Note: the PDK is modified. The flow below ran on IHP SG13G2 with a modified .lib file, in which the cells' delays, pin capacitances and power were randomly rescaled. The results are therefore not those of the original IHP SG13G2. The other PDK files (.lef, .gds, wire RC) are unchanged.

## src/rtl/code_sequencer_if.sv

```systemverilog
// Memory-port and playback-controller signals shared by the code sequencer
// (master) and the memory mux / code playback controller (slave).
interface code_sequencer_if #(
    parameter int ADDRESS_BITS = 13
);
    logic                    mem_owner_out;
    logic [ADDRESS_BITS-1:0] mem_address_out;
    logic [7:0]              mem_data_in;
    logic [ADDRESS_BITS-1:0] ctrl_base_address_out;
    logic                    ctrl_start_out;
    logic                    ctrl_abort_out;
    logic                    ctrl_busy_in;
    logic                    ctrl_fail_in;

    modport master (
        output mem_owner_out,
        output mem_address_out,
        input  mem_data_in,
        output ctrl_base_address_out,
        output ctrl_start_out,
        output ctrl_abort_out,
        input  ctrl_busy_in,
        input  ctrl_fail_in
    );

    modport slave (
        input  mem_owner_out,
        input  mem_address_out,
        output mem_data_in,
        input  ctrl_base_address_out,
        input  ctrl_start_out,
        input  ctrl_abort_out,
        output ctrl_busy_in,
        output ctrl_fail_in
    );
endinterface

```

## src/rtl/code_sequencer.sv

```systemverilog
// Playback scheduler: walks a per-region code table, hands each code base address
// to the playback controller, waits for it, then inserts a fixed inter-code gap.
module code_sequencer #(
    parameter int ADDRESS_BITS  = 13,
    parameter int CLK_MHZ       = 8,
    parameter int GAP_US        = 250,
    parameter int GAP_BITS      = 16,
    parameter int TABLE_BASE_0  = 0,
    parameter int TABLE_BASE_1  = 256,
    parameter int START_TIMEOUT = 15
) (
    input  logic             clock_in,
    input  logic             reset_in,
    input  logic             start_in,
    input  logic             region_in,
    output logic             busy_out,
    output logic             fail_out,
    output logic             done_strobe_out,
    output logic [7:0]       code_index_out,
    code_sequencer_if.master bus
);

    localparam int TO_BITS = (START_TIMEOUT > 1) ? $clog2(START_TIMEOUT) : 1;

    localparam logic [GAP_BITS-1:0]     GAP_LOAD   = GAP_BITS'(GAP_US * CLK_MHZ - 1);
    localparam logic [TO_BITS-1:0]      TO_LAST    = TO_BITS'(START_TIMEOUT - 1);
    localparam logic [ADDRESS_BITS-1:0] BASE_0     = ADDRESS_BITS'(TABLE_BASE_0);
    localparam logic [ADDRESS_BITS-1:0] BASE_1     = ADDRESS_BITS'(TABLE_BASE_1);
    localparam logic [ADDRESS_BITS-1:0] ADDR_ONE   = ADDRESS_BITS'(2'd1);
    localparam logic [ADDRESS_BITS-1:0] ADDR_TWO   = ADDRESS_BITS'(2'd2);
    localparam logic [GAP_BITS-1:0]     GAP_ONE    = GAP_BITS'(1'b1);
    localparam logic [GAP_BITS-1:0]     GAP_ZERO   = GAP_BITS'(1'b0);
    localparam logic [TO_BITS-1:0]      TO_ONE     = TO_BITS'(1'b1);
    localparam logic [TO_BITS-1:0]      TO_ZERO    = TO_BITS'(1'b0);

    typedef enum logic [3:0] {
        S_IDLE       = 4'd0,
        S_READ_COUNT = 4'd1,
        S_READ_LO    = 4'd2,
        S_READ_HI    = 4'd3,
        S_START      = 4'd4,
        S_WAIT_BUSY  = 4'd5,
        S_WAIT_DONE  = 4'd6,
        S_GAP        = 4'd7,
        S_FAIL       = 4'd8
    } state_t;

    state_t                  state_r;
    logic                    start_d_r;
    logic                    rd_phase_r;
    logic [7:0]              count_r;
    logic [7:0]              lo_r;
    logic [ADDRESS_BITS-1:0] ptr_r;
    logic [GAP_BITS-1:0]     gap_r;
    logic [TO_BITS-1:0]      timeout_r;
    logic                    start_edge_s;
    logic                    active_s;

    // An entry is usable only if no bit above the memory address range is set.
    function automatic logic entry_in_range(input logic [15:0] entry);
        logic ok;
        ok = 1'b1;
        for (int i = 0; i < 16; i++) begin
            if (i >= ADDRESS_BITS && entry[i]) begin
                ok = 1'b0;
            end else begin
                ok = ok;
            end
        end
        return ok;
    endfunction

    assign start_edge_s = start_in & ~start_d_r;
    assign active_s     = (state_r != S_IDLE) && (state_r != S_FAIL);

    // Sequencer FSM with all outputs registered.
    always_ff @(posedge clock_in) begin
        if (reset_in) begin
            state_r                   <= S_IDLE;
            start_d_r                 <= start_in;
            rd_phase_r                <= 1'b0;
            count_r                   <= 8'd0;
            lo_r                      <= 8'd0;
            ptr_r                     <= '0;
            gap_r                     <= '0;
            timeout_r                 <= '0;
            busy_out                  <= 1'b0;
            fail_out                  <= 1'b0;
            done_strobe_out           <= 1'b0;
            code_index_out            <= 8'd0;
            bus.mem_owner_out         <= 1'b0;
            bus.mem_address_out       <= '0;
            bus.ctrl_base_address_out <= '0;
            bus.ctrl_start_out        <= 1'b0;
            bus.ctrl_abort_out        <= 1'b0;
        end else begin
            start_d_r          <= start_in;
            done_strobe_out    <= 1'b0;
            bus.ctrl_start_out <= 1'b0;
            bus.ctrl_abort_out <= 1'b0;

            if (start_edge_s && active_s) begin
                // Button pressed mid-sequence: abort, keep the index for inspection.
                state_r            <= S_IDLE;
                busy_out           <= 1'b0;
                bus.mem_owner_out  <= 1'b0;
                bus.ctrl_abort_out <= 1'b1;
                rd_phase_r         <= 1'b0;
            end else begin
                case (state_r)
                    S_IDLE, S_FAIL: begin
                        if (start_edge_s) begin
                            state_r             <= S_READ_COUNT;
                            fail_out            <= 1'b0;
                            busy_out            <= 1'b1;
                            rd_phase_r          <= 1'b0;
                            bus.mem_owner_out   <= 1'b1;
                            bus.mem_address_out <= region_in ? BASE_1 : BASE_0;
                        end else begin
                            state_r <= state_r;
                        end
                    end

                    S_READ_COUNT: begin
                        if (!rd_phase_r) begin
                            rd_phase_r <= 1'b1;
                        end else begin
                            rd_phase_r <= 1'b0;
                            count_r    <= bus.mem_data_in;
                            if (bus.mem_data_in == 8'd0) begin
                                state_r           <= S_IDLE;
                                busy_out          <= 1'b0;
                                bus.mem_owner_out <= 1'b0;
                                done_strobe_out   <= 1'b1;
                            end else begin
                                state_r             <= S_READ_LO;
                                code_index_out      <= 8'd0;
                                ptr_r               <= bus.mem_address_out + ADDR_ONE;
                                bus.mem_address_out <= bus.mem_address_out + ADDR_ONE;
                            end
                        end
                    end

                    S_READ_LO: begin
                        // Phase 0 presents the high-byte address; phase 1 sees the low byte.
                        if (!rd_phase_r) begin
                            rd_phase_r          <= 1'b1;
                            bus.mem_address_out <= ptr_r + ADDR_ONE;
                        end else begin
                            rd_phase_r <= 1'b0;
                            lo_r       <= bus.mem_data_in;
                            state_r    <= S_READ_HI;
                        end
                    end

                    S_READ_HI: begin
                        bus.mem_owner_out <= 1'b0;
                        if (entry_in_range({bus.mem_data_in, lo_r})) begin
                            state_r                   <= S_START;
                            bus.ctrl_base_address_out <= ADDRESS_BITS'({bus.mem_data_in, lo_r});
                            bus.ctrl_start_out        <= 1'b1;
                        end else begin
                            state_r            <= S_FAIL;
                            fail_out           <= 1'b1;
                            busy_out           <= 1'b0;
                            bus.ctrl_abort_out <= 1'b1;
                        end
                    end

                    S_START: begin
                        state_r   <= S_WAIT_BUSY;
                        timeout_r <= TO_ZERO;
                    end

                    S_WAIT_BUSY: begin
                        if (bus.ctrl_busy_in) begin
                            state_r <= S_WAIT_DONE;
                        end else if (timeout_r == TO_LAST) begin
                            state_r            <= S_FAIL;
                            fail_out           <= 1'b1;
                            busy_out           <= 1'b0;
                            bus.ctrl_abort_out <= 1'b1;
                        end else begin
                            timeout_r <= timeout_r + TO_ONE;
                        end
                    end

                    S_WAIT_DONE: begin
                        // A failure reported together with busy falling still counts as failure.
                        if (bus.ctrl_fail_in) begin
                            state_r            <= S_FAIL;
                            fail_out           <= 1'b1;
                            busy_out           <= 1'b0;
                            bus.ctrl_abort_out <= 1'b1;
                        end else if (!bus.ctrl_busy_in) begin
                            state_r <= S_GAP;
                            gap_r   <= GAP_LOAD;
                        end else begin
                            state_r <= S_WAIT_DONE;
                        end
                    end

                    S_GAP: begin
                        if (gap_r != GAP_ZERO) begin
                            gap_r <= gap_r - GAP_ONE;
                        end else if (code_index_out == count_r - 8'd1) begin
                            state_r         <= S_IDLE;
                            busy_out        <= 1'b0;
                            done_strobe_out <= 1'b1;
                        end else begin
                            state_r             <= S_READ_LO;
                            rd_phase_r          <= 1'b0;
                            code_index_out      <= code_index_out + 8'd1;
                            ptr_r               <= ptr_r + ADDR_TWO;
                            bus.mem_address_out <= ptr_r + ADDR_TWO;
                            bus.mem_owner_out   <= 1'b1;
                        end
                    end

                    default: begin
                        state_r           <= S_IDLE;
                        busy_out          <= 1'b0;
                        bus.mem_owner_out <= 1'b0;
                    end
                endcase
            end
        end
    end

endmodule
```

## src/flat_wrapper.sv

```systemverilog
// flat-port wrapper written by rule: the top's interface ports become plain ports
module code_sequencer_flat 
#(
    parameter int ADDRESS_BITS  = 13,
    parameter int CLK_MHZ       = 8,
    parameter int GAP_US        = 250,
    parameter int GAP_BITS      = 16,
    parameter int TABLE_BASE_0  = 0,
    parameter int TABLE_BASE_1  = 256,
    parameter int START_TIMEOUT = 15
)
  (clock_in, reset_in, start_in, region_in, busy_out, fail_out, done_strobe_out, code_index_out, bus_mem_owner_out, bus_mem_address_out, bus_mem_data_in, bus_ctrl_base_address_out, bus_ctrl_start_out, bus_ctrl_abort_out, bus_ctrl_busy_in, bus_ctrl_fail_in);
  code_sequencer_if #(.ADDRESS_BITS(ADDRESS_BITS)) bus_i ();
  input  logic clock_in;
  input  logic reset_in;
  input  logic start_in;
  input  logic region_in;
  output logic busy_out;
  output logic fail_out;
  output logic done_strobe_out;
  output logic [7:0] code_index_out;
  output wire logic [$bits(bus_i.mem_owner_out)-1:0] bus_mem_owner_out;
  output wire logic [$bits(bus_i.mem_address_out)-1:0] bus_mem_address_out;
  input wire logic [$bits(bus_i.mem_data_in)-1:0] bus_mem_data_in;
  output wire logic [$bits(bus_i.ctrl_base_address_out)-1:0] bus_ctrl_base_address_out;
  output wire logic [$bits(bus_i.ctrl_start_out)-1:0] bus_ctrl_start_out;
  output wire logic [$bits(bus_i.ctrl_abort_out)-1:0] bus_ctrl_abort_out;
  input wire logic [$bits(bus_i.ctrl_busy_in)-1:0] bus_ctrl_busy_in;
  input wire logic [$bits(bus_i.ctrl_fail_in)-1:0] bus_ctrl_fail_in;
  assign bus_mem_owner_out = bus_i.mem_owner_out;
  assign bus_mem_address_out = bus_i.mem_address_out;
  assign bus_i.mem_data_in = bus_mem_data_in;
  assign bus_ctrl_base_address_out = bus_i.ctrl_base_address_out;
  assign bus_ctrl_start_out = bus_i.ctrl_start_out;
  assign bus_ctrl_abort_out = bus_i.ctrl_abort_out;
  assign bus_i.ctrl_busy_in = bus_ctrl_busy_in;
  assign bus_i.ctrl_fail_in = bus_ctrl_fail_in;
  code_sequencer #(.ADDRESS_BITS(ADDRESS_BITS), .CLK_MHZ(CLK_MHZ), .GAP_US(GAP_US), .GAP_BITS(GAP_BITS), .TABLE_BASE_0(TABLE_BASE_0), .TABLE_BASE_1(TABLE_BASE_1), .START_TIMEOUT(START_TIMEOUT)) u_core (.clock_in(clock_in), .reset_in(reset_in), .start_in(start_in), .region_in(region_in), .busy_out(busy_out), .fail_out(fail_out), .done_strobe_out(done_strobe_out), .code_index_out(code_index_out), .bus(bus_i));
endmodule
```

## config.mk

```make
export PLATFORM = ihp-sg13g2
export DESIGN_NAME = code_sequencer_flat
export DESIGN_NICKNAME = d
export VERILOG_FILES = /design/src/rtl/code_sequencer_if.sv /design/src/rtl/code_sequencer.sv /design/src/flat_wrapper.sv
export SDC_FILE = /design/constraint.sdc
export NUM_CORES = 1
export LEC_CHECK = 0
export BUFFER_PORTS_ARGS = -buffer_cell sg13g2_buf_2
export CAP_MARGIN = 20
export CORE_MARGIN = 20
export CORE_UTILIZATION = 55
export CTS_CLUSTER_DIAMETER = 80
export CTS_CLUSTER_SIZE = 4
export DETAILED_ROUTE_END_ITERATION = 12
export GPL_ROUTABILITY_DRIVEN = 0
export GPL_TIMING_DRIVEN = 1
export LIB_FILES = /design/modified/sg13g2_stdcell_typ_1p20V_25C.lib
export PLACE_DENSITY = 0.78
export SETUP_SLACK_MARGIN = 0.02
export SLEW_MARGIN = 20
export SYNTH_ARGS = -nofsm -noshare
export SYNTH_HDL_FRONTEND = slang
export SYNTH_SLANG_ARGS = --single-unit
```

## constraint.sdc

```tcl
create_clock -name clock_in -period 1.8 [get_ports clock_in]
set_clock_uncertainty 0.1 [all_clocks]
set_input_delay 0.54 -clock clock_in [delete_from_list [all_inputs] [get_ports clock_in]]
set_output_delay 0.54 -clock clock_in [all_outputs]
set_load 0.05 [all_outputs]
```

## ihp-sg13g2_excerpts/config.mk

```make
# Excerpt of ihp-sg13g2/config.mk
# A value set with ?= is a default, which the design's own settings replace.
export DONT_USE_CELLS += \
sg13g2_lgcp_1 \
sg13g2_sighold \
sg13g2_slgcp_1 \
sg13g2_dfrbp_2
export IO_PLACER_V ?= Metal2
export IO_PLACER_H ?= Metal3
export CORE_MARGIN ?= 17.5
export PLACE_DENSITY ?= 0.65
export MIN_ROUTING_LAYER    ?= Metal2
export MAX_ROUTING_LAYER    ?= Metal5
```

## ihp-sg13g2_excerpts/tech.lef

```lef
# Excerpt of ihp-sg13g2/lef/sg13g2_tech.lef
LAYER Metal1
  TYPE ROUTING ;
  DIRECTION HORIZONTAL ;
  PITCH 0.42 ;
  WIDTH 0.16 ;
END Metal1
LAYER Metal2
  TYPE ROUTING ;
  DIRECTION VERTICAL ;
  PITCH 0.48 ;
  WIDTH 0.20 ;
END Metal2
LAYER Metal3
  TYPE ROUTING ;
  DIRECTION HORIZONTAL ;
  PITCH 0.42 ;
  WIDTH 0.20 ;
END Metal3
LAYER Metal4
  TYPE ROUTING ;
  DIRECTION VERTICAL ;
  PITCH 0.48 ;
  WIDTH 0.20 ;
END Metal4
LAYER Metal5
  TYPE ROUTING ;
  DIRECTION HORIZONTAL ;
  PITCH 0.42 ;
  WIDTH 0.20 ;
END Metal5
# Excerpt of ihp-sg13g2/lef/sg13g2_stdcell.lef
SITE CoreSite
  CLASS CORE ;
  SIZE 0.48 BY 3.78 ;
END CoreSite
```

## ihp-sg13g2_excerpts/setRC.tcl

```tcl
# Excerpt of ihp-sg13g2/setRC.tcl
# kohm/um and pF/um, for estimates until the routed wires are extracted.
set_layer_rc -layer Metal2 -resistance 2.53519E-03 -capacitance 1.69121E-04
set_layer_rc -layer Metal3 -resistance 1.54329E-03 -capacitance 1.82832E-04
set_layer_rc -layer Metal4 -resistance 6.31424E-04 -capacitance 1.66454E-04
set_layer_rc -layer Metal5 -resistance 6.84051E-04 -capacitance 8.57431E-05
set_wire_rc -signal -resistance 2.07259E-03 -capacitance 1.73072E-04
set_wire_rc -clock -resistance 2.48603E-03 -capacitance 1.44812E-04
```

## ihp-sg13g2_excerpts/modified/cells.lib

```liberty
/* modified .lib: these are not the original PDK's values */
/* Excerpt of the modified library that the flow read. Cells: for some kinds of gate, the type with
   the most instances after synthesis of the first run. Some cells of the worst setup path after
   layout of the first run are included. Delay tables are given for some arcs of that path, cut to
   the rows and columns near its slews and loads. Where several tables fit an arc's edges, the
   slowest sets its delay; tables that set no delay on this path are left out. Further tables are
   examples, with their first few index points only. Other cells, attributes and tables are omitted.
   */
/* /design/modified/sg13g2_stdcell_typ_1p20V_25C.lib (modified) */
library (sg13g2_stdcell_typ_1p20V_25C) {
  delay_model : table_lookup;
  capacitive_load_unit (1,pf);
  leakage_power_unit : "1pW";
  time_unit : "1ns";
  voltage_unit : "1V";
  nom_voltage : 1.2;
  power_lut_template (POWER_7x7ds1) {
    variable_1 : input_transition_time;
    variable_2 : total_output_net_capacitance;
  }
  lu_table_template (TIMING_DELAY_7x7ds1) {
    variable_1 : input_net_transition;
    variable_2 : total_output_net_capacitance;
  }
  power_lut_template (passive_POWER_7x1ds1) {
    variable_1 : input_transition_time;
  }
  cell (sg13g2_a21oi_1) {
    area : 9.072;
    cell_leakage_power : 64.1071;
    pin (Y) {
      direction : "output";
      function : "!((A1*A2)+B1)";
      max_capacitance : 0.3;
      internal_power () {
        related_pin : "B1";
        rise_power (POWER_7x7ds1) {
          index_1 ("0.0186, 0.0966");
          index_2 ("0.001, 0.0234");
          values ( \
            "0.0015213, 0.00182483", \
            "0.00148097, 0.00165601" \
          );
        }
      }
    }
    pin (A1) {
      direction : "input";
      capacitance : 0.00241114;
    }
    pin (A2) {
      direction : "input";
      capacitance : 0.00243959;
    }
    pin (B1) {
      direction : "input";
      capacitance : 0.00230263;
    }
  }
  cell (sg13g2_a221oi_1) {
    area : 14.5152;
    pin (Y) {
      direction : "output";
      function : "!((A1*A2)+(B1*B2)+C1)";
      max_capacitance : 0.3;
      timing () {
        related_pin : "C1";
        timing_sense : negative_unate;
        timing_type : combinational;
        when : "(!A1 * !A2 * B1 * !B2)";
        cell_fall (TIMING_DELAY_7x7ds1) {
          index_1 ("0.0186, 0.0966");
          index_2 ("0.001, 0.0234");
          values ( \
            "0.0234045, 0.071293", \
            "0.046729, 0.114615" \
          );
        }
      }
    }
    pin (A1) {
      direction : "input";
      capacitance : 0.00237324;
    }
    pin (A2) {
      direction : "input";
      capacitance : 0.00240198;
    }
    pin (B1) {
      direction : "input";
      capacitance : 0.00233962;
    }
    pin (B2) {
      direction : "input";
      capacitance : 0.00241647;
    }
    pin (C1) {
      direction : "input";
      capacitance : 0.00228472;
    }
  }
  cell (sg13g2_and2_1) {
    area : 9.072;
    cell_leakage_power : 79.8138;
    pin (X) {
      direction : "output";
      function : "(A*B)";
      max_capacitance : 0.3;
      timing () {
        related_pin : "A";
        timing_sense : positive_unate;
        timing_type : combinational;
        cell_rise (TIMING_DELAY_7x7ds1) {
          index_1 ("0.0186, 0.0966");
          index_2 ("0.001, 0.0234, 0.039");
          values ( \
            "0.0735902, 0.149941, 0.198451", \
            "0.109321, 0.186752, 0.235178" \
          );
        }
      }
    }
    pin (A) {
      direction : "input";
      capacitance : 0.00284767;
    }
    pin (B) {
      direction : "input";
      capacitance : 0.00284045;
    }
  }
  cell (sg13g2_buf_1) {
    area : 7.2576;
    cell_leakage_power : 83.8409;
    pin (X) {
      direction : "output";
      function : "A";
      max_capacitance : 0.3;
    }
    pin (A) {
      direction : "input";
      capacitance : 0.00192388;
    }
  }
  cell (sg13g2_buf_2) {
    area : 9.072;
    pin (X) {
      direction : "output";
      function : "A";
      max_capacitance : 0.6;
      timing () {
        related_pin : "A";
        timing_sense : positive_unate;
        timing_type : combinational;
        cell_rise (TIMING_DELAY_7x7ds1) {
          index_1 ("0.0186, 0.0966");
          index_2 ("0.001, 0.0468");
          values ( \
            "0.0723281, 0.162801", \
            "0.120626, 0.212493" \
          );
        }
      }
    }
    pin (A) {
      direction : "input";
      capacitance : 0.00222637;
    }
  }
  cell (sg13g2_dfrbpq_1) {
    area : 48.9888;
    cell_leakage_power : 469.675;
    pin (Q) {
      direction : "output";
      function : "IQ";
      max_capacitance : 0.3;
      timing () {
        related_pin : "CLK";
        timing_sense : non_unate;
        timing_type : rising_edge;
        cell_fall (TIMING_DELAY_7x7ds1) {
          index_1 ("0.0186, 0.0966, 0.174");
          index_2 ("0.001, 0.0234");
          values ( \
            "0.124971, 0.169386", \
            "0.155434, 0.199951", \
            "0.175913, 0.220407" \
          );
        }
      }
    }
    pin (CLK) {
      direction : "input";
      capacitance : 0.00218805;
      internal_power () {
        rise_power (passive_POWER_7x1ds1) {
          index_1 ("0.0186, 0.0966");
          values ( \
            "0.0086165, 0.00831519" \
          );
        }
      }
    }
    pin (D) {
      direction : "input";
      capacitance : 0.0011215;
    }
    pin (RESET_B) {
      direction : "input";
      capacitance : 0.00401846;
    }
    ff (IQ,IQN) {
      clear : "RESET_B'";
      clocked_on : "CLK";
      next_state : "D";
    }
  }
  cell (sg13g2_inv_1) {
    area : 5.4432;
    cell_leakage_power : 30.8716;
    pin (Y) {
      direction : "output";
      function : "!(A)";
      max_capacitance : 0.3;
      timing () {
        related_pin : "A";
        timing_sense : negative_unate;
        timing_type : combinational;
        cell_rise (TIMING_DELAY_7x7ds1) {
          index_1 ("0.0186, 0.0966");
          index_2 ("0.001, 0.0234, 0.039");
          values ( \
            "0.0252946, 0.104423, 0.157609", \
            "0.0489951, 0.156676, 0.211981" \
          );
        }
      }
    }
    pin (A) {
      direction : "input";
      capacitance : 0.00295347;
    }
  }
  cell (sg13g2_mux2_1) {
    area : 18.144;
    cell_leakage_power : 189.681;
    pin (X) {
      direction : "output";
      function : "(!S*A0)+(S*A1)";
      max_capacitance : 0.3;
      timing () {
        related_pin : "A0";
        timing_sense : positive_unate;
        timing_type : combinational;
        cell_rise (TIMING_DELAY_7x7ds1) {
          index_1 ("0.0186, 0.0966");
          index_2 ("0.001, 0.0234, 0.039");
          values ( \
            "0.0972031, 0.184091, 0.238706", \
            "0.140898, 0.228195, 0.282929" \
          );
        }
      }
    }
    pin (A0) {
      direction : "input";
      capacitance : 0.00216883;
    }
    pin (A1) {
      direction : "input";
      capacitance : 0.00225;
    }
    pin (S) {
      direction : "input";
      capacitance : 0.00393924;
    }
  }
  cell (sg13g2_nand2_1) {
    area : 7.2576;
    cell_leakage_power : 57.6844;
    pin (Y) {
      direction : "output";
      function : "!(A*B)";
      max_capacitance : 0.3;
      timing () {
        related_pin : "A";
        timing_sense : negative_unate;
        timing_type : combinational;
        cell_rise (TIMING_DELAY_7x7ds1) {
          index_1 ("0.0186, 0.0966, 0.174");
          index_2 ("0.001, 0.0234");
          values ( \
            "0.0331683, 0.126816", \
            "0.0638102, 0.189089", \
            "0.0791018, 0.23843" \
          );
        }
      }
    }
    pin (A) {
      direction : "input";
      capacitance : 0.00328996;
    }
    pin (B) {
      direction : "input";
      capacitance : 0.00339506;
    }
  }
  cell (sg13g2_nor2_1) {
    area : 7.2576;
    cell_leakage_power : 65.5096;
    pin (Y) {
      direction : "output";
      function : "!(A+B)";
      max_capacitance : 0.3;
    }
    pin (A) {
      direction : "input";
      capacitance : 0.00261498;
    }
    pin (B) {
      direction : "input";
      capacitance : 0.00251039;
    }
  }
  cell (sg13g2_nor4_1) {
    area : 10.8864;
    pin (Y) {
      direction : "output";
      function : "!(A+B+C+D)";
      max_capacitance : 0.3;
      timing () {
        related_pin : "B";
        timing_sense : negative_unate;
        timing_type : combinational;
        cell_rise (TIMING_DELAY_7x7ds1) {
          index_1 ("0.0186, 0.0966");
          index_2 ("0.001, 0.0234, 0.039");
          values ( \
            "0.109863, 0.374038, 0.555447", \
            "0.134675, 0.400066, 0.582069" \
          );
        }
      }
    }
    pin (A) {
      direction : "input";
      capacitance : 0.0025686;
    }
    pin (B) {
      direction : "input";
      capacitance : 0.00258258;
    }
    pin (C) {
      direction : "input";
      capacitance : 0.0025562;
    }
    pin (D) {
      direction : "input";
      capacitance : 0.00243603;
    }
  }
  cell (sg13g2_o21ai_1) {
    area : 9.072;
    cell_leakage_power : 53.1888;
    pin (Y) {
      direction : "output";
      function : "!((A1+A2)*B1)";
      max_capacitance : 0.3;
      timing () {
        related_pin : "A1";
        timing_sense : negative_unate;
        timing_type : combinational;
        cell_rise (TIMING_DELAY_7x7ds1) {
          index_1 ("0.0186, 0.0966, 0.174");
          index_2 ("0.001, 0.0234");
          values ( \
            "0.0748625, 0.250462", \
            "0.10679, 0.286756", \
            "0.12755, 0.317817" \
          );
        }
      }
      internal_power () {
        related_pin : "B1";
        rise_power (POWER_7x7ds1) {
          index_1 ("0.0186, 0.0966, 0.174");
          index_2 ("0.001, 0.0234");
          values ( \
            "0.00188149, 0.00245205", \
            "0.0017111, 0.00218983", \
            "0.00187584, 0.00202912" \
          );
        }
      }
    }
    pin (A1) {
      direction : "input";
      capacitance : 0.00323669;
    }
    pin (A2) {
      direction : "input";
      capacitance : 0.00320698;
    }
    pin (B1) {
      direction : "input";
      capacitance : 0.00308124;
    }
  }
  cell (sg13g2_or2_1) {
    area : 9.072;
    cell_leakage_power : 49.4048;
    pin (X) {
      direction : "output";
      function : "(A+B)";
      max_capacitance : 0.3;
    }
    pin (A) {
      direction : "input";
      capacitance : 0.00234531;
    }
    pin (B) {
      direction : "input";
      capacitance : 0.00218226;
    }
  }
  cell (sg13g2_or4_1) {
    area : 14.5152;
    pin (X) {
      direction : "output";
      function : "(A+B+C+D)";
      max_capacitance : 0.3;
      timing () {
        related_pin : "A";
        timing_sense : positive_unate;
        timing_type : combinational;
        cell_fall (TIMING_DELAY_7x7ds1) {
          index_1 ("0.0186, 0.0966");
          index_2 ("0.001, 0.0234");
          values ( \
            "0.249675, 0.366211", \
            "0.284763, 0.401271" \
          );
        }
      }
    }
    pin (A) {
      direction : "input";
      capacitance : 0.00245846;
    }
    pin (B) {
      direction : "input";
      capacitance : 0.00237229;
    }
    pin (C) {
      direction : "input";
      capacitance : 0.00234117;
    }
    pin (D) {
      direction : "input";
      capacitance : 0.00226318;
    }
  }
  cell (sg13g2_tiehi) {
    area : 7.2576;
    cell_leakage_power : 36.001;
    pin (L_HI) {
      direction : "output";
      function : "1";
    }
  }
  cell (sg13g2_xnor2_1) {
    area : 14.5152;
    cell_leakage_power : 136.337;
    pin (Y) {
      direction : "output";
      function : "!(A^B)";
      max_capacitance : 0.3;
      timing () {
        related_pin : "A";
        timing_sense : non_unate;
        timing_type : combinational;
        cell_rise (TIMING_DELAY_7x7ds1) {
          index_1 ("0.0186, 0.0966, 0.174");
          index_2 ("0.001, 0.0234, 0.039");
          values ( \
            "0.0495005, 0.169638, 0.251476", \
            "0.0745634, 0.198911, 0.28108", \
            "0.090133, 0.224194, 0.307073" \
          );
        }
      }
    }
    pin (A) {
      direction : "input";
      capacitance : 0.00539692;
    }
    pin (B) {
      direction : "input";
      capacitance : 0.00488478;
    }
  }
}
```

The following results are with the modified .lib, not the original.
# [Cells and area after synthesis of the first run, for the excerpt's cell types]
[synth_cells_by_type] lib_cell="nand2_1" n=99 total_area_um2=718.5
[synth_cells_by_type] lib_cell="dfrbpq_1" n=95 total_area_um2=4653.9
[synth_cells_by_type] lib_cell="a21oi_1" n=93 total_area_um2=843.7
[synth_cells_by_type] lib_cell="o21ai_1" n=82 total_area_um2=743.9
[synth_cells_by_type] lib_cell="nor2_1" n=60 total_area_um2=435.5
[synth_cells_by_type] lib_cell="buf_1" n=47 total_area_um2=341.1
[synth_cells_by_type] lib_cell="inv_1" n=25 total_area_um2=136.1
[synth_cells_by_type] lib_cell="nor4_1" n=17 total_area_um2=185.1
[synth_cells_by_type] lib_cell="and2_1" n=16 total_area_um2=145.2
[synth_cells_by_type] lib_cell="buf_2" n=16 total_area_um2=145.2
[synth_cells_by_type] lib_cell="a221oi_1" n=14 total_area_um2=203.2
[synth_cells_by_type] lib_cell="xnor2_1" n=13 total_area_um2=188.7
[synth_cells_by_type] lib_cell="mux2_1" n=9 total_area_um2=163.3
[synth_cells_by_type] lib_cell="or2_1" n=9 total_area_um2=81.6
[synth_cells_by_type] lib_cell="or4_1" n=5 total_area_um2=72.6
[synth_cells_by_type] lib_cell="tiehi" n=1 total_area_um2=7.3
[synth_cells_by_type] lib_cell="types not in the excerpt (20)" n=210 total_area_um2=2492.5
[synth_cells_by_type] lib_cell="all cells" n=811 total_area_um2=11557.3

# [Slew, load and delay along the final worst setup path of the first run]
# With extracted wires. A load is pins plus wire; the timer also models wire resistance, so a delay can differ from the table's value at that load.
[layout_path_start] kind="flip-flop to flip-flop" launch_clock_arrival_ns=0.3690
[layout_path_arcs] lib_cell="dfrbpq_1" arc="CLK to Q" edge_in_out="rise to fall" wire_delay_in_ns=0.0000 input_slew_ns=0.0386 fanout=2 output_load_pF=0.0062 arc_delay_ns=0.1431 out_arrival_ns=0.5121
[layout_path_arcs] lib_cell="or4_1" arc="A to X" edge_in_out="fall to fall" wire_delay_in_ns=0.0000 input_slew_ns=0.0230 fanout=4 output_load_pF=0.0160 arc_delay_ns=0.3296 out_arrival_ns=0.8417
[layout_path_arcs] lib_cell="or3_1" arc="C to X" edge_in_out="fall to fall" wire_delay_in_ns=0.0002 input_slew_ns=0.1135 fanout=1 output_load_pF=0.0038 arc_delay_ns=0.2090 out_arrival_ns=1.0509
[layout_path_arcs] lib_cell="a221oi_1" arc="A2 to Y" edge_in_out="fall to rise" wire_delay_in_ns=0.0000 input_slew_ns=0.0497 fanout=2 output_load_pF=0.0093 arc_delay_ns=0.1904 out_arrival_ns=1.2413
[layout_path_arcs] lib_cell="nand4_1" arc="A to Y" edge_in_out="rise to fall" wire_delay_in_ns=0.0001 input_slew_ns=0.1660 fanout=1 output_load_pF=0.0037 arc_delay_ns=0.1809 out_arrival_ns=1.4224
[layout_path_arcs] lib_cell="buf_2" arc="A to X" edge_in_out="fall to fall" wire_delay_in_ns=0.0000 input_slew_ns=0.1449 fanout=6 output_load_pF=0.0253 arc_delay_ns=0.1883 out_arrival_ns=1.6107
[layout_path_arcs] lib_cell="buf_2" arc="A to X" edge_in_out="fall to fall" wire_delay_in_ns=0.0004 input_slew_ns=0.0690 fanout=3 output_load_pF=0.0144 arc_delay_ns=0.1324 out_arrival_ns=1.7436
[layout_path_arcs] lib_cell="nand2_1" arc="A to Y" edge_in_out="fall to rise" wire_delay_in_ns=0.0002 input_slew_ns=0.0456 fanout=1 output_load_pF=0.0031 arc_delay_ns=0.0537 out_arrival_ns=1.7974
[layout_path_arcs] lib_cell="buf_2" arc="A to X" edge_in_out="rise to rise" wire_delay_in_ns=0.0000 input_slew_ns=0.0501 fanout=6 output_load_pF=0.0277 arc_delay_ns=0.1446 out_arrival_ns=1.9420
[layout_path_arcs] lib_cell="a221oi_1" arc="C1 to Y" edge_in_out="rise to fall" wire_delay_in_ns=0.0006 input_slew_ns=0.0855 fanout=1 output_load_pF=0.0054 arc_delay_ns=0.0562 out_arrival_ns=1.9988
[layout_path_arcs] lib_cell="nor4_1" arc="B to Y" edge_in_out="fall to rise" wire_delay_in_ns=0.0001 input_slew_ns=0.0885 fanout=1 output_load_pF=0.0024 arc_delay_ns=0.1483 out_arrival_ns=2.1471
[layout_path_end] arrival_ns=2.1472 t_required_ns=1.9552 path_slack_ns=-0.1920

The following results are with the modified .lib, not the original.
==> flow_summary_export.csv, run 1 <==
group,metric,value,unit
synth,synth-seq-area-share,40.3,%
synth,yosysWarnings,1,
clock_tree,cts_root_buf,"buf_8",
layout,mostFrequentLayoutCells,"buf_1, nand2_1, tiehi",
floorplanning,tap-cell-count,0,
run,max_cap_viol_count,0,
synth,synth_ff_type,"dfrbpq_1",
setup_path,required,1.96,ns
layout,finalNonFillerCells,1091,
synth,syn_area,0.0116,mm2
sta,finalHoldViolations,0,
sta,drv_fanout,1,
global_routing,grt_pass1_wl,39.3,mm
floorplanning,design.die.area,0.0342,mm2
setup_path,cp-endpoint,"u_core.ptr_r[8]$_SDFFE_PP0P_",
clock_tree,tritoncts,"built",
layout,regArea,0.00466,mm2
synth,synth_area_leaders,"dfrbpq_1, a21oi_1, o21ai_1, nand2_1, nor2_1",
clock_tree,cts_inserted_buffers,17,
power_and_ir_drop,p_leak,304,nW
layout,fill_cells,956,
placement,dp.cells,1039,
route,drt-pass1-iter-count,5,
route,drc_errors,0,
power_and_ir_drop,vdd_drop_max,7.79,mV
status,status,"complete, but fails checks",
global_routing,first_global_vias,6424,
setup_path,reg2regPathDepth,10,
setup_path,cp.arrival,2.15,ns
sta,worst_pin_slew,0.410,ns
layout,final_nets,1092,
route,via_per_inst,6.13,
setup_path,cp-end-kind,"register",
layout,drive_above_1_share,13.6,%
synth,synth_top_area_share,40.3,%
floorplanning,die_height,185,um
layout,multi_input_area,0.00593,mm2
setup_path,startpoint,"u_core.count_r[1]$_SDFFE_PP0P_",
power_and_ir_drop,power.density,370,mW/mm2
route,wl_per_cell,22.5,um
sta,rsz0062_at_grt,"true",
setup_path,crit_fanout,6,
synth,yosysTopAreaCell,"dfrbpq_1",
floorplanning,initial_core_util,57.2,%
setup_path,critPathLaunchType,"register",
clock_tree,cts_max_path_buffers,2,
sta,fin_crit_sh,111,%
global_routing,grt_max_degree,17,
global_routing,antenna_found_initial,0,
setup_path,r2r-start,"u_core.count_r[1]$_SDFFE_PP0P_",
route,wl,24.6,mm
placement,post-place-ws,-0.258,ns
sta,setup_violations,37,
sta,fin_hold_ws,0.158,ns
power_and_ir_drop,p_total,5.28,mW
sta,maxSlewViolCount,0,
clock_tree,htreeDepth,4,
clock_tree,clkTransAtPathRegs,0.04,ns
status,violations,"fanout limit, setup timing",
floorplanning,io_pins,54,
layout,antenna_cells,0,
floorplanning,die_x,185,um
synth,synthDistinctLibCells,36,
clock_tree,cts.sink_count,95,
worst_hold_path,min-delay-path-class,"register to register",
placement,portBuffers,53,
sta,fin_tns_setup,-5.25,ns
global_routing,grt-ovfl-total,0,
floorplanning,rows,37,
setup_path,reg2reg_slack,-0.19,ns
synth,synth_area_per_cell,14.3,um2
global_routing,grt_util_all_layers,9.69,%
sta,setup_slack,-0.192,ns
clock_tree,cts_hold_buf,0,
route,vias,6692,
sta,min_period,1.99,ns
sta,slew_headroom,83.6,%
layout,final_common_cell,"buf_1",
synth,synth_cells,811,
layout,area_growth,23.5,%
setup_path,path_class,"register to register",
route,drt_iter0_drc,421,
clock_tree,clock_latency,0.37,ns
synth,ys_seq_elements,95,
floorplanning,fp.coreArea,0.0202,mm2
placement,dp_hpwl,18.9,mm
route,ant_nets,0,
setup_path,r2r_end,"u_core.ptr_r[8]$_SDFFE_PP0P_",
sta,fmax,502,MHz
==> sequential cells by signal, indices dropped and copies added (netlist names) <==
name / count
u_core.ptr_r: 13
u_core.code_index_out: 8
u_core.lo_r: 8
u_core.rd_phase_r: 1
u_core.bus.mem_owner_out: 1
u_core.count_r: 8
u_core.state_r: 4
u_core.bus.ctrl_abort_out: 1
u_core.done_strobe_out: 1
u_core.gap_r: 16
u_core.busy_out: 1
u_core.bus.ctrl_base_address_out: 13
u_core.bus.mem_address_out: 13
u_core.fail_out: 1
u_core.timeout_r: 4
u_core.start_d_r: 1
u_core.bus.ctrl_start_out: 1
==> cell type report <==
class	count	share of cell area [%]
clock buffers	32	6.03
inverters	25	0.954
multi-input cells	604	41.6
flip-flops and latches	95	32.6
tie cells	95	4.83
repair buffers	240	14.0
==> metrics by stage <==
step / utilization [%] / area, um2
6_report: 70.6 / 14300
5_1_grt: 70.6 / 14300
4_1_cts: 69.7 / 14100
3_5_place_dp: 64.7 / 13100
3_3_place_gp: 64.7 / 13100
2_1_floorplan: - / 12300
==> routing by layer <==
layer	global-route usage (%)	routed length (um)
Metal4	0.0662	1470
Metal5	0	4
Metal2	25.3	12700
Metal3	14.6	10400
==> power by group <==
part	internal [mW]	switching, mW
registers	2.33	0.0694
logic	0.417	0.683
clock network	1.18	0.600
total	3.93	1.35
==> kinds of logic (layout without fill, tap and decap cells) <==
| kind of cell | after synthesis | count (layout) | synth area share [%] |
|---|---|---|---|
| other | 1 | 95 | 0.0628 |
| buffers and inverters | 111 | 297 | 9.20 |
| multiplexers | 9 | 9 | 1.41 |
| XOR/XNOR | 20 | 20 | 2.51 |
| AND/OR/NAND/NOR | 363 | 363 | 28.7 |
| flip-flops | 95 | 95 | 40.3 |
| AO/OA/AOI/OAI | 212 | 212 | 17.8 |
==> how the worst min path moves through the flow <==
stage          cells past startpoint                                     to                                  start  slack, ns
3_5_place_dp                       2  u_core.bus.mem_owner_out$_SDFFE_PP0P_  u_core.bus.mem_owner_out$_SDFFE_PP0P_       0.14
3_3_place_gp                       2  u_core.bus.mem_owner_out$_SDFFE_PP0P_  u_core.bus.mem_owner_out$_SDFFE_PP0P_       0.14
4_1_cts                            2  u_core.bus.mem_owner_out$_SDFFE_PP0P_  u_core.bus.mem_owner_out$_SDFFE_PP0P_       0.15
2_1_floorplan                      2          u_core.gap_r[10]$_SDFFE_PP0P_          u_core.gap_r[10]$_SDFFE_PP0P_       0.14
5_1_grt                            1               u_core.start_d_r$_DFF_P_                               start_in       0.16
6_report                           2  u_core.bus.mem_owner_out$_SDFFE_PP0P_  u_core.bus.mem_owner_out$_SDFFE_PP0P_       0.16
==> repair_timing <==
item,in CTS,in global routing
setup buffers,7,14
pin swaps,21,9
endpoints found under the setup margin,44,53
hold endpoints to repair,0,0
gates resized for setup,9,23
==> Yosys cell counts (all sizes together) (16+ instances only) <==
| master | instances |
|---|---|
| nand2 | 101 |
| dfrbpq | 95 |
| a21oi | 93 |
| buf | 85 |
| o21ai | 82 |
| nor2 | 61 |
| nor3 | 31 |
| nand3 | 26 |
| inv | 25 |
| nor2b | 24 |
| nand2b | 22 |
| nor4 | 21 |
| and2 | 16 |
==> critical path: stages, from the launching register on <==
cell,delay (ns)
dfrbpq_1,0.14
or4_1,0.33
or3_1,0.21
a221oi_1,0.19
nand4_1,0.18
buf_2,0.19
buf_2,0.13
nand2_1,0.05
buf_2,0.14
a221oi_1,0.06
nor4_1,0.15
Note: power is estimated with default switching activity, not from simulation.
==> run 2, diff against run 1 <==
Settings changed: RECOVER_POWER set to 50.
The following results are with the modified .lib, not the original.
==> flow_summary_export.csv, run 2 (same netlist as run 1, synthesis figures left out) <==
group,metric,value,unit
status,status,"complete, but fails checks",
status,violations,"fanout limit, setup timing",
sta,setup_violations,38,
global_routing,grt_max_degree,17,
sta,worst_pin_slew,0.397,ns
clock_tree,cts_root_buf,"buf_8",
setup_path,slowest_delay,0.33,ns
floorplanning,io_pins,54,
placement,dp_hpwl,18.9,mm
setup_path,cp-end-kind,"register",
sta,min_period,2.00,ns
floorplanning,die_height,185,um
worst_hold_path,min-delay-path-class,"register to register",
global_routing,use_metal2,25.3,%
floorplanning,rows,37,
setup_path,cp_slowest_cell,"or4_1",
route,wl,24.5,mm
sta,fin_crit_sh,111,%
layout,drive_above_1_share,9.72,%
floorplanning,design.die.area,0.0342,mm2
setup_path,critPathLaunchType,"register",
clock_tree,clkTransAtPathRegs,0.04,ns
global_routing,first_global_vias,6424,
floorplanning,die_x,185,um
placement,portBuffers,53,
setup_path,crit_fanout,6,
route,wl_metal3,10.4,mm
sta,fin_tns_setup,-5.03,ns
layout,antenna_cells,0,
global_routing,grt.busiest_layer,"Metal2",
setup_path,cp_num_buf_inv,4,
layout,top_register,"u_core.gap_r",
sta,fmax,501,MHz
layout,final_common_cell,"buf_1",
setup_path,crit_chain,"or4_1 > or3_1 > a221oi_1 > nand4_1 > buf_2 > buf_2 > nand2_1 > buf_2 > buf_1 > a221oi_1",
clock_tree,cts_max_path_buffers,2,
power_and_ir_drop,vdd_drop_max,7.79,mV
route,wl_metal4,1.51,mm
clock_tree,tritoncts,"built",
sta,finalHoldViolations,0,
setup_path,critical-path-top-delay-family,"simple AND/OR/NAND/NOR gates",
clock_tree,clock_latency,0.37,ns
layout,final_nets,1092,
route,drc_errors,0,
route,drt-pass1-iter-count,5,
route,drt_iter0_drc,450,
placement,post-place-ws,-0.258,ns
layout,final_util,70.2,%
layout,mostFrequentLayoutCells,"buf_1, nand2_1, tiehi",
route,wl_per_cell,22.5,um
setup_path,path_class,"register to register",
clock_tree,cts_inserted_buffers,17,
sta,fin_hold_ws,0.158,ns
sta,drv_fanout,1,
power_and_ir_drop,p_total,5.27,mW
placement,place_area,0.0131,mm2
power_and_ir_drop,power.density,371,mW/mm2
setup_path,cp.arrival,2.15,ns
sta,maxSlewViolCount,0,
setup_path,crit_top_cell,"buf_2",
floorplanning,tap-cell-count,0,
clock_tree,cts.sink_count,95,
route,via_per_inst,6.14,
floorplanning,fp.coreArea,0.0202,mm2
run,max_cap_viol_count,0,
layout,largest_register_ffs,16,
global_routing,grt_pass1_wl,39.3,mm
sta,slew_headroom,84.2,%
layout,finalNonFillerCells,1091,
layout,area_growth,22.7,%
route,ant_nets,0,
setup_path,required,1.95,ns
sta,setup_slack,-0.195,ns
global_routing,grt_util_all_layers,9.69,%
floorplanning,initial_core_util,57.2,%
power_and_ir_drop,p_leak,303,nW
route,wl_metal2,12.6,mm
placement,dp.cells,1039,
clock_tree,htreeDepth,4,
route,vias,6702,
layout,design_area,0.0142,mm2
global_routing,use_metal3,14.6,%
global_routing,antenna_found_initial,0,
global_routing,grt-ovfl-total,0,
global_routing,grtUsagemetal4,0.0662,%
sta,rsz0062_at_grt,"true",
run 2: changes by cell type in the layout (fill, tap and decap cells not counted):
| cell | delta |
|---|---|
| buf_1 | +39 |
| buf_2 | -39 |
| nor3_1 | +2 |
| nor3_2 | -2 |
| or2_1 | +1 |
| or2_2 | -1 |
run 2: timing repair:
item / CTS / global route
endpoints found under the setup margin: 44 / 53
pin swaps: 21 / 9
hold buffers: 0 / 0
setup buffers: 7 / 14
gates resized for setup: 9 / 23
run 2: report_power, final:
part | switching [mW] | internal (mW) | total (mW)
registers | 0.0689 | 2.33 | 2.40
clock network | 0.599 | 1.18 | 1.77
logic | 0.682 | 0.408 | 1.09
total | 1.35 | 3.92 | 5.27
run 2: path summary, 6_finish.rpt:
check             slack (ns)  cells after the start                                  start                                    end
setup / recovery       -0.20                     10         u_core.count_r[1]$_SDFFE_PP0P_          u_core.ptr_r[11]$_SDFFE_PP0P_
hold / removal          0.16                      2  u_core.bus.mem_owner_out$_SDFFE_PP0P_  u_core.bus.mem_owner_out$_SDFFE_PP0P_
setup reg to reg       -0.20                     10         u_core.count_r[1]$_SDFFE_PP0P_          u_core.ptr_r[11]$_SDFFE_PP0P_
hold reg to reg         0.16                      2  u_core.bus.mem_owner_out$_SDFFE_PP0P_  u_core.bus.mem_owner_out$_SDFFE_PP0P_
run 2: routing by layer:
metal | part of all wire [%] | vias to the layer above
Metal4 | 6.1 | 4
Metal5 | 0.18 | -
Metal1 | - | 3331
Metal3 | 42 | 292
Metal2 | 51 | 3075
run 2: tightest hold or removal path, stage by stage (launching register included):
cell and delay [ns]:
dfrbpq_1 0.15, a21oi_1 0.04, nor3_1 0.04
run 2: cell type report:
cell class                      instances  area (um2)
Clock buffer                           32         860
Fill cell                             976        6020
Inverter                               25         136
Multi-Input combinational cell        604        5910
Sequential cell                        95        4660
Tie cell                               95         689
Timing Repair Buffer                  240        1930
==> run 3, diff against run 2 <==
Settings changed: CTS_BUF_LIST set to sg13g2_buf_4, MAX_ROUTING_LAYER set to Metal4.
The following results are with the modified .lib, not the original.
==> flow_summary_export.csv, run 3 (same netlist as run 1, synthesis figures left out) <==
group,metric,value,unit
status,status,"complete, but fails checks",
status,violations,"fanout limit, setup timing",
route,wl_metal4,1.57,mm
layout,final_nets,1094,
layout,antenna_cells,0,
setup_path,path_class,"register to register",
sta,fin_tns_setup,-5.41,ns
route,drt-pass1-iter-count,4,
power_and_ir_drop,power.density,308,mW/mm2
route,via_per_inst,6.07,
setup_path,cp.arrival,2.21,ns
global_routing,grt_max_degree,17,
floorplanning,design.die.area,0.0342,mm2
clock_tree,cts.sink_count,95,
power_and_ir_drop,p_total,4.24,mW
sta,maxSlewViolCount,0,
sta,fmax,490,MHz
global_routing,antenna_found_initial,0,
setup_path,r2r_end,"u_core.bus.mem_address_out[0]$_SDFFE_PP0P_",
floorplanning,fp.coreArea,0.0202,mm2
setup_path,crit_fanout,4,
global_routing,grt_pass1_wl,39.0,mm
clock_tree,cts_hold_buf,0,
global_routing,first_global_vias,6477,
setup_path,reg2reg_slack,-0.24,ns
global_routing,grt_util_all_layers,13.2,%
worst_hold_path,hold_start,"u_core.bus.mem_owner_out$_SDFFE_PP0P_",
sta,min_period,2.04,ns
power_and_ir_drop,vdd_drop_max,5.48,mV
clock_tree,cts_max_path_buffers,2,
placement,portBuffers,53,
clock_tree,htreeDepth,4,
worst_hold_path,min-delay-path-class,"register to register",
clock_tree,clock_latency,0.39,ns
floorplanning,die_x,185,um
route,wl_metal3,10.3,mm
worst_hold_path,min_to,"u_core.bus.mem_owner_out$_SDFFE_PP0P_",
floorplanning,initial_core_util,57.2,%
worst_hold_path,whs_path_depth,2,
route,wl_per_cell,22.1,um
sta,slew_headroom,84.8,%
setup_path,reg2regPathDepth,11,
sta,finalHoldViolations,0,
setup_path,critPathLaunchType,"register",
layout,mostFrequentLayoutCells,"buf_1, nand2_1, tiehi",
route,wl,24.2,mm
layout,fill_cells,1040,
run,max_cap_viol_count,0,
layout,regArea,0.00466,mm2
route,vias,6635,
setup_path,r2r-start,"u_core.count_r[0]$_SDFFE_PP0P_",
floorplanning,die_height,185,um
floorplanning,tap-cell-count,0,
layout,area_growth,19.2,%
power_and_ir_drop,p_leak,304,nW
clock_tree,clkTransAtPathRegs,0.06,ns
layout,final_common_cell,"buf_1",
sta,drv_fanout,1,
route,ant_nets,0,
clock_tree,tritoncts,"built",
sta,fin_crit_sh,113,%
sta,setup_violations,38,
clock_tree,cts_inserted_buffers,17,
sta,rsz0062_at_grt,"true",
route,drc_errors,0,
layout,top_register,"u_core.gap_r",
setup_path,required,1.96,ns
route,wl_metal2,12.3,mm
floorplanning,io_pins,54,
route,drt_iter0_drc,362,
placement,dp_hpwl,18.9,mm
sta,setup_slack,-0.241,ns
floorplanning,rows,37,
clock_tree,cts_root_buf,"buf_4",
layout,multi_input_area,0.00596,mm2
layout,drive_above_1_share,10.7,%
sta,worst_pin_slew,0.382,ns
layout,largest_register_ffs,16,
global_routing,grt-ovfl-total,0,
setup_path,cp-end-kind,"register",
run 3: worst max-delay path by stage:
stage                                   start                                    endpoint  cells past startpoint
6_report       u_core.count_r[0]$_SDFFE_PP0P_  u_core.bus.mem_address_out[0]$_SDFFE_PP0P_                     11
5_1_grt        u_core.count_r[2]$_SDFFE_PP0P_  u_core.bus.mem_address_out[0]$_SDFFE_PP0P_                     11
4_1_cts        u_core.count_r[3]$_SDFFE_PP0P_  u_core.bus.mem_address_out[0]$_SDFFE_PP0P_                      9
3_5_place_dp                 bus_ctrl_fail_in                u_core.gap_r[8]$_SDFFE_PP0P_                      9
3_3_place_gp                 bus_ctrl_fail_in                u_core.gap_r[8]$_SDFFE_PP0P_                      9
2_1_floorplan  u_core.count_r[1]$_SDFFE_PP0P_       u_core.code_index_out[7]$_SDFFE_PP0P_                     10
run 3: area by class of cell:
type,instances,share of cell area [%]
Timing Repair Buffer,242,14.5
Tie cell,95,5.00
Inverter,25,0.988
Clock inverter,15,0.593
Clock buffer,17,1.79
Multi-Input combinational cell,604,43.3
Sequential cell,95,33.8
run 3: critical path: stages, from the launching register on:
cell and delay (ns):
dfrbpq_2 0.17, buf_8 0.10, nor4_2 0.17, a221oi_1 0.11
or4_1 0.33, buf_1 0.13, and4_2 0.15, o21ai_1 0.13
buf_2 0.17, buf_2 0.16, nand2_2 0.07, a221oi_1 0.16
run 3: timing repair:
| action | 4_1_cts | 5_1_grt |
|---|---|---|
| gates resized for setup | 24 | 29 |
| pin swaps | 29 | 14 |
| setup endpoints to repair | 44 | 64 |
| setup buffers | 12 | 12 |
run 3: power breakdown:
part	switching (mW)	internal, mW
clock	0.458	0.303
sequential	0.0685	2.32
combinational	0.679	0.414
run 3: through the flow:
stage	cells	setup WS, ns	hold WS, ns	instance area, um2	util, %
2_1_floorplan	905	-0.111	0.142	12300	-
3_3_place_gp	1039	-0.226	0.142	13100	64.7
3_5_place_dp	1039	-0.258	0.143	13100	64.7
4_1_cts	1082	-0.143	0.134	13700	67.6
5_1_grt	1093	-0.361	0.112	13800	68.2
6_report	1093	-0.241	0.158	13800	68.2
run 3: per-layer routing:
| metal | track usage (%) | part of all wire (%) | up-vias |
|---|---|---|---|
| Metal5 | - | 0 | - |
| Metal4 | 0.371 | 6.5 | 0 |
| Metal3 | 14.5 | 43 | 304 |
| Metal2 | 24.4 | 51 | 3000 |
| Metal1 | - | - | 3331 |
